[config.mk]
export PLATFORM = asap7
export DESIGN_NAME = bist_pattern_controller
export DESIGN_NICKNAME = d
export VERILOG_FILES = /design/src/rtl/bist_pkg.sv /design/src/rtl/bist_misr.sv /design/src/rtl/bist_pattern_controller.sv
export SDC_FILE = /design/constraint.sdc
export NUM_CORES = 1
export LEC_CHECK = 0
export BUFFER_PORTS_ARGS = -buffer_cell BUFx2_ASAP7_75t_R
export CAP_MARGIN = 20
export CORE_MARGIN = 0.75
export CORE_UTILIZATION = 50
export CORNER = TC
export CTS_CLUSTER_SIZE = 28
export DETAILED_ROUTE_END_ITERATION = 6
export PLACE_DENSITY = 0.73
export SETUP_SLACK_MARGIN = 40.0
export SLEW_MARGIN = 20
export SYNTH_ARGS = -nofsm -noshare
export SYNTH_HDL_FRONTEND = slang
export SYNTH_SLANG_ARGS = --single-unit
[constraint.sdc]
# times in ps, capacitances in fF
create_clock -name clk -period 610 [get_ports clk]
set_clock_uncertainty 20 [all_clocks]
set_input_delay 183 -clock clk [delete_from_list [all_inputs] [get_ports clk]]
set_output_delay 183 -clock clk [all_outputs]
set_load 1 [all_outputs]
[src/rtl/bist_pkg.sv]
// Shared types and constants for the BIST pattern controller: FSM states,
// LFSR/MISR tap masks and the seed zero-correction helper.
package bist_pkg;

   typedef enum logic [1:0] {
      IDLE  = 2'd0,
      APPLY = 2'd1,
      DONE  = 2'd2
   } bist_state_e;

   localparam int         LFSR_W    = 9;
   // x^9 + x^5 + 1 : feedback from q[8] and q[4]
   localparam logic [8:0] LFSR_TAPS = 9'h110;
   // x^8 + x^6 + x^5 + x^4 + 1 : feedback from m[7], m[5], m[4], m[3]
   localparam logic [7:0] MISR_TAPS = 8'hB8;

   function automatic logic [LFSR_W-1:0] fix_seed(input logic [LFSR_W-1:0] seed);
      return (seed == '0) ? 9'h001 : seed;
   endfunction

   function automatic logic [LFSR_W-1:0] lfsr_next(input logic [LFSR_W-1:0] q);
      return {q[LFSR_W-2:0], ^(q & LFSR_TAPS)};
   endfunction

endpackage

[src/rtl/bist_misr.sv]
// Multiple-input signature register: shifts with polynomial feedback and
// folds the zero-extended response word into the low bits each enabled cycle.
module bist_misr
   import bist_pkg::*;
#(
   parameter int                MISR_W = 8,
   parameter int                RSP_W  = 2,
   parameter logic [MISR_W-1:0] TAPS   = MISR_W'(MISR_TAPS)
) (
   input  logic              clk,
   input  logic              rst,
   input  logic              clr,
   input  logic              en,
   input  logic [RSP_W-1:0]  rsp_in,
   output logic [MISR_W-1:0] sig
);

   logic [MISR_W-1:0] r_sig;
   logic [MISR_W-1:0] w_next;

   assign w_next = {r_sig[MISR_W-2:0], ^(r_sig & TAPS)} ^ MISR_W'(rsp_in);

   always_ff @(posedge clk or posedge rst) begin
      if (rst) begin
         r_sig <= '0;
      end else if (clr) begin
         r_sig <= '0;
      end else if (en) begin
         r_sig <= w_next;
      end
   end

   assign sig = r_sig;

endmodule

[src/rtl/bist_pattern_controller.sv]
// BIST front end: drives the CUT from a 9-bit LFSR, compacts its responses
// into a MISR and compares the final signature against a golden value.
//
// state | meaning
// IDLE  | waiting for start; LFSR holds seed
// APPLY | one pattern absorbed per cycle unless hold is high
// DONE  | signature frozen, pass valid; start restarts the run
module bist_pattern_controller
   import bist_pkg::*;
#(
   parameter int                PAT_W         = 9,
   parameter int                RSP_W         = 2,
   parameter int                MISR_W        = 8,
   parameter logic [PAT_W-1:0]  SEED          = 9'h001,
   parameter int                PATTERN_COUNT = 255,
   parameter logic [MISR_W-1:0] GOLDEN_SIG    = '0
) (
   input  logic              clk,
   input  logic              rst,
   input  logic              start,
   input  logic              hold,
   input  logic [RSP_W-1:0]  rsp_in,
   output logic [PAT_W-1:0]  pat_out,
   output logic              busy,
   output logic              done,
   output logic              pass,
   output logic [MISR_W-1:0] signature
);

   localparam int                CNT_W    = $clog2(PATTERN_COUNT + 1);
   localparam logic [CNT_W-1:0]  CNT_LAST = CNT_W'(PATTERN_COUNT - 1);
   localparam logic [PAT_W-1:0]  SEED_OK  = fix_seed(SEED);
   localparam logic [MISR_W-1:0] W_TAPS   = MISR_W'(MISR_TAPS);

   bist_state_e       r_state;
   bist_state_e       w_state_nxt;
   logic              w_load;
   logic              w_step;
   logic              w_last;
   logic [PAT_W-1:0]  r_lfsr;
   logic [CNT_W-1:0]  r_cnt;
   logic              r_pass;
   logic [MISR_W-1:0] w_sig;
   logic [MISR_W-1:0] w_sig_nxt;

   always_comb begin
      w_state_nxt = r_state;
      w_load      = 1'b0;
      w_step      = 1'b0;
      w_last      = 1'b0;
      case (r_state)
         IDLE, DONE: begin
            if (start) begin
               w_load      = 1'b1;
               w_state_nxt = APPLY;
            end
         end
         APPLY: begin
            if (!hold) begin
               w_step = 1'b1;
               if (r_cnt == CNT_LAST) begin
                  w_last      = 1'b1;
                  w_state_nxt = DONE;
               end
            end
         end
         default: w_state_nxt = IDLE;
      endcase
   end

   always_ff @(posedge clk or posedge rst) begin
      if (rst) begin
         r_state <= IDLE;
      end else begin
         r_state <= w_state_nxt;
      end
   end

   // Look-ahead of the MISR update so pass is registered together with the final absorb.
   assign w_sig_nxt = {w_sig[MISR_W-2:0], ^(w_sig & W_TAPS)} ^ MISR_W'(rsp_in);

   always_ff @(posedge clk or posedge rst) begin
      if (rst) begin
         r_lfsr <= SEED_OK;
         r_cnt  <= '0;
         r_pass <= 1'b0;
      end else if (w_load) begin
         r_lfsr <= SEED_OK;
         r_cnt  <= '0;
         r_pass <= 1'b0;
      end else if (w_step) begin
         r_lfsr <= lfsr_next(r_lfsr);
         r_cnt  <= r_cnt + 1'b1;
         if (w_last) begin
            r_pass <= (w_sig_nxt == GOLDEN_SIG);
         end
      end
   end

   bist_misr #(
      .MISR_W (MISR_W),
      .RSP_W  (RSP_W),
      .TAPS   (W_TAPS)
   ) u_misr (
      .clk    (clk),
      .rst    (rst),
      .clr    (w_load),
      .en     (w_step),
      .rsp_in (rsp_in),
      .sig    (w_sig)
   );

   assign pat_out   = r_lfsr;
   assign busy      = (r_state == APPLY);
   assign done      = (r_state == DONE);
   assign pass      = r_pass;
   assign signature = w_sig;

endmodule
; Word-level counts from Yosys, hierarchy flattened
; Index checks and enable logic that the tools add are counted.
[word_totals]
regBits = 28
in_bits = 6
elab_cells = 42
[op_classes]
addsub = 1
eq_ne = 6
mux = 20
bitwise_logic = 1
n_reduce_logical = 9
[ops]
columns = op, count
row1 = $mux W8, 4
row2 = $mux W9, 2
row3 = $mux W1, 10
row4 = $reduce_xor A9 Y1, 1
row5 = $add A8 B1 Y8 const B, 1
row6 = $eq A8 B8 Y1 const B, 1
row7 = $logic_not A8 Y1, 1
row8 = $reduce_xor A8 Y1, 1
row9 = $xor A8 B2 Y8, 1
row10 = $mux W2, 3
row11 = $ne A2 B2 Y1 const B, 2
row12 = $pmux W2 S2, 1
row13 = $reduce_bool A2 Y1, 2
row14 = $reduce_and A3 Y1, 1
row15 = $eq A2 B1 Y1 const B, 1
row16 = $eq A2 B2 Y1 const B, 1
row17 = $logic_not A2 Y1, 1
row18 = $ne A2 B1 Y1 const B, 1
row19 = $reduce_and A2 Y1, 1
row20 = $reduce_or A2 Y1, 1

; Depth between registers and ports, before layout
; Gate-level depths: netlist of the first run.
[depth]
ltp_word = 7
depth_mapped = 7
ltp_nobuf = 4

; Cells and area by module
; From an unflattened synthesis of the first run, not the netlist that was laid out.
[hier_totals]
hier_cells = 148
area_unflattened_um2 = 21.433
[by_module_without_submodules]
columns = module, instances, cells_each, area_per_inst_um2, seq_area_each_um2
row1 = bist_pattern_controller, 1, 102, 15.047, 7.582
row2 = bist_misr, 1, 46, 6.386, 3.033

; Least setup slack after synthesis of the first run
; No wires, ideal clock.
[synth_path]
kind = input -> register
from = input hold
to = register r_pass, in the netlist pass
arrival_ps = 338.6
t_required_ps = 566.8
path_slack_ps = 228.1
path_stages = 4
path_cell_list = OR4x1 > OR5x1 > OR5x1 > OAI21x1
[synth_between]
elab_chain_cells = 4
elab_cells_between_ends = 7
cone_classes = mux: 4 / reduce/logical: 3
[synth_lines]
columns = element, line_no
row1 = from (decl), bist_pattern_controller.sv:21  ; input logic hold,
row2 = $mux W1, bist_pattern_controller.sv:59  ; if (!hold) begin
row3 = $mux W1, bist_pattern_controller.sv:51  ; case (r_state)
row4 = $reduce_bool A2 Y1 (no line), --
row5 = $reduce_and A2 Y1 (no line) (*), --
row6 = to (signal assigned), bist_pattern_controller.sv:95  ; r_pass <= (w_sig_nxt == GOLDEN_SIG);
row7 = to (decl), bist_pattern_controller.sv:42  ; logic r_pass;
; Mark *: on every way between the ends. The rest lies on a longest branch, timed or not.
; A chain may end at the register's enable or synchronous reset.

; Worst setup path in the final report of the first run
[layout_path]
from = register r_state[0]
to = output busy
[layout_between]
elab_chain_cells = 1
[layout_lines]
columns = element, line_no
row1 = from (decl), bist_pattern_controller.sv:35  ; bist_state_e r_state;
row2 = from (signal assigned), bist_pattern_controller.sv:75  ; r_state <= w_state_nxt;
row3 = $eq A2 B1 Y1, bist_pattern_controller.sv:114  ; assign busy = (r_state == APPLY);
row4 = to (decl), bist_pattern_controller.sv:24  ; output logic busy,
; Every way passes these cells.

==> flow_summary.ini, run 1 <==
[yosys]
ys.flop_type = DFFASRHQNx1
ys_seq_area_frac = 0.516
synth_cell_types = 21
yosys_register_bits = 28
yosysMostFrequentCell = DFFASRHQNx1
syn_avg_cell_area_sq_um = 0.148
syn_area_sq_um = 20.6
synth_area_leaders = DFFASRHQNx1 52%, AND3x1 6.0%, XNOR2x2 5.5%
yosysTopAreaCell = DFFASRHQNx1
synth_top_area_frac = 0.516
yosysWarnings = 1
yosys-top-cells-count = 28 x DFFASRHQNx1, 24 x INVx1, 14 x AND3x1, 10 x AO21x1, 9 x NAND2x1
async_flop_share = 1.00
syn_inst = 139

[timing]
final.setup.tns_ps = 0
setup_ws_ps = 187
finalSetupViolations = 0
slew_viol_final = 0
period_share = 0.694
min_period_ps = 423
finalHoldViolations = 0
fmax_ghz = 2.36
rsz0062_at_grt = false
slew_headroom = 0.398
tightest_slew_ps = 193

[clock_tree]
htree_num_levels = 1
clock_sink_count = 28
post-cts-setup-buffers = 0
clock_latency_ps = 52
clk_pin_slew_ps = 48
cts.root.buffer_cell = BUFx2
ctsResizeCount = 0
hold_buffers = 0
clock_path_buffers = 2
cts_tree = built
cts_buffers = 3

[critical_path]
reg2reg_depth = 4
critPathTopFamily = flip-flops
cp.arrival_ps = 220
cpMaxStageDelayCell = DFFASRHQNx1
critPathMaxStageDelay_ps = 94
crit_chain = INVx1, AND2x2, BUFx2
path_max_fanout = 9
path_depth = 3
crit_path_start_kind = flip-flop
end_kind = output port
critPathKind = reg -> out
cp_num_buf_inv = 2
crit_required_ps = 407

[grt]
grt_pass1_wl_um = 588
grt_max_degree = 29
track_usage = 0.0773
grt_pass1_vias = 1372
grt-ovfl-total = 0

[power]
ir_drop_uv = 2150
total_power_uw = 213
leakage_nw = 15.4
power_density_mw_per_mm2 = 8590

[die]
rows = 23
core_sq_um = 39.6
fp.dieH_um = 7.91
fp.dieArea_sq_um = 62.6
start_util = 0.520
io_pins = 26
die_w_um = 7.91

[routing]
firstDrtPassIters = 3
routedWlPerCell_um = 1.51
wl_m2_um = 133
via_per_inst = 6.01
drc = 0
drt_iter0_drc = 37
wl_m4_um = 29
vias = 1412
detail-route-antenna-nets = 0
routed_wl_um = 355
dr_wl_m3_um = 178

[final_layout]
diodes = 0
area_growth_syn_to_layout_pct = 20.6
final_core_utilization = 0.627
drive_gt1_frac = 0.307
fin_nets = 196
fin_cells = 235

[worst_hold_path]
hold_path_class = reg -> reg
whs_path_depth = 3

[place]
place_congestion = 0.516
dpl_worst_slack_ps = 181
post-dp-hpwl_um = 251
dpl.cell_count = 231
port_buffers = 25

[run]
max_cap_violations = 0

[status]
status = finished, final reports clean
## worst min-delay path: cells and delay by family, from the launching register on
family | cells | cell delay, ps
DFF | 1 | 60
buffers and inverters | 1 | 12
and+or+nand+nor | 1 | 13
AOI/OAI and AO/OA | 1 | 9
## metrics by stage
| stage | area, sq um | hold slack (ps) |
|---|---|---|
| after detailed placement | 24.4 | 52.9 |
| after floorplan | 21.8 | 50.6 |
| final | 24.8 | 50.9 |
| after global placement | 24.4 | 51.0 |
| after CTS | 24.8 | 51.5 |
| after global routing | 24.8 | 54.9 |
## cell usage in the layout, fill, tap and decap left out
cell,n
BUFx2,28
DFFASRHQNx1,28
TIEHIx1,28
INVx1,24
AND3x1,14
AO21x1,10
NAND2x1,9
OA211x2,8
XNOR2x2,7
AND2x2,7
OR3x1,5
OAI21x1,5
OR5x1,3
XOR2x2,3
OR2x2,2
OR4x1,2
OR4x2,1
AOI21x1,1
AND4x1,1
NAND3x1,1
BUFx8,1
BUFx3,1
## registers in the layout (all words and copies together), names as in the netlist
signal,count
u_misr.sig,8
pat_out,9
r_state,2
pass,1
r_cnt,8
## where the power goes
part	leakage [nW]	switching [mW]	internal, mW
logic	10.3	0.0402	0.0542
registers	4.65	0.0175	0.0744
clock network	0.443	0.0162	0.0106
total	15.4	0.0739	0.139
## final cells by class
cell class	count	area [sq um]
Sequential cell	28	10.6
Timing Repair Buffer	26	1.91
Multi-Input combinational cell	79	8.28
Tap cell	46	1.34
Fill cell	233	14.8
Clock buffer	4	0.394
Tie cell	28	1.22
Inverter	24	1.05
## final timing paths
kind	end	start	slack (ps)
min	pass$_DFFE_PP0P_	pass$_DFFE_PP0P_	51
max in group asynchronous	pat_out[0]$_DFFE_PP1P_	rst	386
max	busy	r_state[0]$_DFFE_PP0P_	187
min reg2reg	pass$_DFFE_PP0P_	pass$_DFFE_PP0P_	51
min in group asynchronous	pat_out[7]$_DFFE_PP0P_	rst	133
max reg2reg	r_cnt[0]$_DFFE_PP0P_	r_state[0]$_DFFE_PP0P_	267
## cells by family after synthesis
family,Yosys count,share of synthesized area
AO/OA/AOI/OAI,24,0.122
AND/OR/NAND/NOR,45,0.203
buffers and inverters,31,0.0794
other,1,0.00213
flip-flops,28,0.516
XOR/XNOR,10,0.0780
## per-layer routing
layer | part of all wire | GRT usage | vias to the layer above
M5 | 0.037 | 0.0337 | 0
M6 | 0 | 0 | 0
M3 | 0.50 | 0.154 | 63
M7 | 0 | 0 | -
M1 | - | - | 525
M2 | 0.37 | 0.167 | 810
M4 | 0.082 | 0.0250 | 14
Power figures use the tool's default switching activity.
==> inputs of run 2 (changes only) <==
==> constraint.sdc (replaced) <==
# times in ps, capacitances in fF
create_clock -name clk -period 423 [get_ports clk]
set_clock_uncertainty 20 [all_clocks]
set_input_delay 126.9 -clock clk [delete_from_list [all_inputs] [get_ports clk]]
set_output_delay 126.9 -clock clk [all_outputs]
set_load 1 [all_outputs]
==> flow_summary.ini, run 2 (same netlist as run 1, synthesis figures left out) <==
[final_layout]
seq_area_sq_um = 10.6
drive_gt1_frac = 0.311
fin_nets = 198
area_growth_syn_to_layout_pct = 20.6
diodes = 0
final_core_utilization = 0.627
largest_reg_flops = 9
layout_common_cells = 28 x BUFx2, 28 x DFFASRHQNx1, 28 x TIEHIx1, 24 x INVx1, 14 x AND3x1
multiInputGateArea_sq_um = 8.28
fillers = 218

[die]
die_w_um = 7.91
core_sq_um = 39.6
fp.dieArea_sq_um = 62.6
fp.dieH_um = 7.91
rows = 23
io_pins = 26
start_util = 0.520

[clock_tree]
clock_sink_count = 28
clk_pin_slew_ps = 44
post-cts-setup-buffers = 0
htree_num_levels = 1
ctsResizeCount = 0
cts.root.buffer_cell = BUFx2
cts_buffers = 3
cts_tree = built
hold_buffers = 0
clock_latency_ps = 51
clock_path_buffers = 2

[routing]
detail-route-antenna-nets = 0
routedWlPerCell_um = 1.49
routed_wl_um = 352
firstDrtPassIters = 3
drt_iter0_drc = 50
drc = 0
vias = 1376
via_per_inst = 5.83

[power]
p_int_uw = 193
swShare = 0.351
ir_drop_uv = 3260
power_density_mw_per_mm2 = 12000
pwr-share-comb = 0.457
seqPwrFrac = 0.445
p_clk_frac = 0.098
leakage_nw = 15.4
switchingPower_uw = 105

[critical_path]
critPathKind = reg -> out
crit_path_start_kind = flip-flop
timing.rr.start = r_state[0]$_DFFE_PP0P_
rrSetupSlack_ps = 114
reg2reg_depth = 5
cp.arrival_ps = 218
startpoint = r_state[0]$_DFFE_PP0P_
r2r-end = u_misr.sig[2]$_DFFE_PP0P_
end_kind = output port
crit_required_ps = 276
endpoint = busy
path_max_fanout = 9

[timing]
finalHoldViolations = 0
slew_headroom = 0.672
tightest_slew_ps = 105
setup_ws_ps = 58.4
fmax_ghz = 2.74
min_period_ps = 365
finalSetupViolations = 0
slew_viol_final = 0
period_share = 0.862
final.setup.tns_ps = 0
rsz0062_at_grt = false

[place]
place_congestion = 0.511
port_buffers = 25
post-dp-hpwl_um = 260
dpl_worst_slack_ps = 69.7

[status]
status = finished, final reports clean

[grt]
grt_pass1_vias = 1412
grt_pass1_wl_um = 614
grt_max_degree = 27
track_usage = 0.0788
grt-ovfl-total = 0

[run]
max_cap_violations = 0

[worst_hold_path]
hold_path_class = reg -> reg
-- run 2: changes by cell type in the layout (fill, tap and decap cells not counted) --
| cell | previous run | this run |
|---|---|---|
| BUFx3 | 1 | 3 |
| BUFx8 | 1 | 0 |
-- run 2: worst min-delay path by stage --
stage | from | endpoint | slack, ps | depth (start not counted)
6_report | pat_out[2]$_DFFE_PP0P_ | pat_out[3]$_DFFE_PP0P_ | 48 | 2
5_1_grt | pat_out[2]$_DFFE_PP0P_ | pat_out[3]$_DFFE_PP0P_ | 52 | 2
4_1_cts | pat_out[2]$_DFFE_PP0P_ | pat_out[3]$_DFFE_PP0P_ | 48 | 2
3_5_place_dp | pass$_DFFE_PP0P_ | pass$_DFFE_PP0P_ | 52 | 3
3_3_place_gp | pass$_DFFE_PP0P_ | pass$_DFFE_PP0P_ | 51 | 3
2_1_floorplan | r_cnt[6]$_DFFE_PP0P_ | r_cnt[6]$_DFFE_PP0P_ | 51 | 2
-- run 2: critical path, cell delays in order, from the launching register on --
cell	delay [ps]
DFFASRHQNx1	93
INVx1	28
AND2x2	26
BUFx2	19
-- run 2: area by class of cell --
| cell class | instances | share of cell area |
|---|---|---|
| Sequential cell | 28 | 0.428 |
| Multi-Input combinational cell | 79 | 0.334 |
| Timing Repair Buffer | 28 | 0.0840 |
| Tap cell | 46 | 0.0541 |
| Tie cell | 28 | 0.0494 |
| Inverter | 24 | 0.0423 |
| Clock buffer | 3 | 0.00881 |
-- run 2: power groups by stage --
stage | clock network, mW | registers, mW | logic, mW
after floorplan | 0 | 0.131 | 0.108
after global placement | 0 | 0.135 | 0.135
after detailed placement | 0 | 0.135 | 0.137
after CTS | 0.0298 | 0.133 | 0.137
after global routing | 0.0319 | 0.135 | 0.145
final | 0.0292 | 0.133 | 0.136
-- run 2: per-stage QoR --
step | instance area [sq um] | instances | hold slack [ps] | total power, mW
after floorplan | 21.8 | 166 | 50.6 | 0.239
after global placement | 24.6 | 233 | 51.1 | 0.270
after detailed placement | 24.6 | 233 | 52.3 | 0.272
after CTS | 24.8 | 236 | 48.3 | 0.300
after global routing | 24.8 | 236 | 51.6 | 0.311
final | 24.8 | 236 | 47.7 | 0.298
-- run 2: layer usage --
layer | global-route usage | vias to the layer above | wire length, um
M5 | 0.0264 | 0 | 10
M7 | 0 | - | 0
M2 | 0.174 | 775 | 135
M3 | 0.164 | 62 | 180
M4 | 0.0208 | 11 | 25
M1 | - | 528 | -
M6 | 0 | 0 | 0
==> inputs of run 3 (changes only) <==
--- a/config.mk
+++ b/config.mk
@@ -12,7 +12,7 @@
 export CORNER = TC
 export CTS_CLUSTER_SIZE = 28
 export DETAILED_ROUTE_END_ITERATION = 6
-export PLACE_DENSITY = 0.73
+export PLACE_DENSITY = 0.76
 export SETUP_SLACK_MARGIN = 40.0
 export SLEW_MARGIN = 20
 export SYNTH_ARGS = -nofsm -noshare
==> constraint.sdc (replaced) <==
# times in ps, capacitances in fF
create_clock -name clk -period 310 [get_ports clk]
set_clock_uncertainty 20 [all_clocks]
set_input_delay 93 -clock clk [delete_from_list [all_inputs] [get_ports clk]]
set_output_delay 93 -clock clk [all_outputs]
set_load 1 [all_outputs]
==> flow_summary.ini, run 3 (same netlist as run 1, synthesis figures left out) <==
[status]
status = finished, final reports clean

[final_layout]
largest_reg_flops = 9
layout_common_cells = 51 x BUFx3, 28 x DFFASRHQNx1, 28 x TIEHIx1, 17 x INVx1, 14 x AND3x1
fillers = 212
final_common_cell = BUFx3
area_growth_syn_to_layout_pct = 35.9
final_core_utilization = 0.707
fin_nets = 229
seq_area_sq_um = 10.6
diodes = 0
fin_area_sq_um = 28.0
multiInputGateArea_sq_um = 8.30
drive_gt1_frac = 0.443

[grt]
grt_pass1_wl_um = 629
grt-ovfl-total = 0
track_usage = 0.0815
grt_pass1_vias = 1467
grt_max_degree = 27

[critical_path]
crit_required_ps = 197
end_kind = output port
path_max_fanout = 5
startpoint = r_state[0]$_DFFE_PP0P_
cp.arrival_ps = 194
timing.rr.start = r_cnt[0]$_DFFE_PP0P_
crit_path_start_kind = flip-flop
critPathKind = reg -> out

[die]
io_pins = 26
fp.dieArea_sq_um = 62.6
core_sq_um = 39.6
fp.dieH_um = 7.91
rows = 23
start_util = 0.520
die_w_um = 7.91

[power]
power_density_mw_per_mm2 = 17200
ir_drop_uv = 4460
total_power_uw = 481
leakage_nw = 20.7

[routing]
wl_m4_um = 29
wl_m2_um = 146
drt_iter0_drc = 36
routed_wl_um = 393
firstDrtPassIters = 2
via_per_inst = 5.84
vias = 1560
drc = 0
dr_wl_m3_um = 202
detail-route-antenna-nets = 0
routedWlPerCell_um = 1.47

[clock_tree]
hold_buffers = 0
cts_tree = built
clock_path_buffers = 2
clock_sink_count = 28
clock_latency_ps = 50
cts_buffers = 3
clk_pin_slew_ps = 45
htree_num_levels = 1
cts.root.buffer_cell = BUFx2

[timing]
finalSetupViolations = 0
rsz0062_at_grt = true
fmax_ghz = 3.26
period_share = 0.991
final.setup.tns_ps = 0
slew_viol_final = 0
min_period_ps = 307
slew_headroom = 0.650
finalHoldViolations = 0
hold_slack_ps = 38.1
tightest_slew_ps = 112

[place]
placed_area_sq_um = 24.8
place_congestion = 0.507
post-dp-hpwl_um = 269
port_buffers = 25

[worst_hold_path]
hold_path_class = in -> async

[run]
max_cap_violations = 0
## run 3: metrics by stage
stage	cells	setup slack, ps
after CTS	257	1.35
after detailed placement	235	9.17
after global placement	235	16.1
after floorplan	166	29.9
after global routing	267	-5.06
final	267	2.88
## run 3: repair_timing
action                                 CTS  global route
pin swaps                                0             3
endpoints found under the hold margin    0             0
gates cloned                             0             0
setup buffers                           19            10
setup endpoints to repair               18            29
resized for setup                       14            12
## run 3: cell type report
| cell class | count | share of cell area |
|---|---|---|
| clock buffers | 3 | 0.00782 |
| multi-input cells | 79 | 0.297 |
| well taps | 46 | 0.0480 |
| inverters | 24 | 0.0412 |
| repair buffers | 59 | 0.183 |
| tie cells | 28 | 0.0438 |
| flip-flops and latches | 28 | 0.380 |
## run 3: worst paths after layout
| check | slack, ps | endpoint | depth (start not counted) |
|---|---|---|---|
| max | 3 | busy | 3 |
| min | 38 | pat_out[3]$_DFFE_PP0P_ | 2 |
| max reg2reg | 44 | r_cnt[7]$_DFFE_PP0P_ | 4 |
| min reg2reg | 51 | pat_out[4]$_DFFE_PP0P_ | 2 |
| max in group asynchronous | 156 | r_state[1]$_DFFE_PP0P_ | 3 |
| min in group clk | 40 | r_state[1]$_DFFE_PP0P_ | 3 |
## run 3: metal layers
layer	part of all wire	GRT usage	up-vias
M1	-	-	590
M2	0.37	0.182	883
M3	0.51	0.167	73
M4	0.074	0.0208	14
M5	0.036	0.0286	0
M6	0	0	0
M7	0	0	-
## run 3: critical path, cell delays in order (launching register included)
cell	delay, ps
DFFASRHQNx1	81
INVx1	21
AND2x2	24
BUFx3	18
## run 3: power breakdown
group / switching (mW) / internal [mW]
Clock: 0.0299 / 0.0102
Sequential: 0.0249 / 0.146
Combinational: 0.105 / 0.164
Total: 0.160 / 0.321
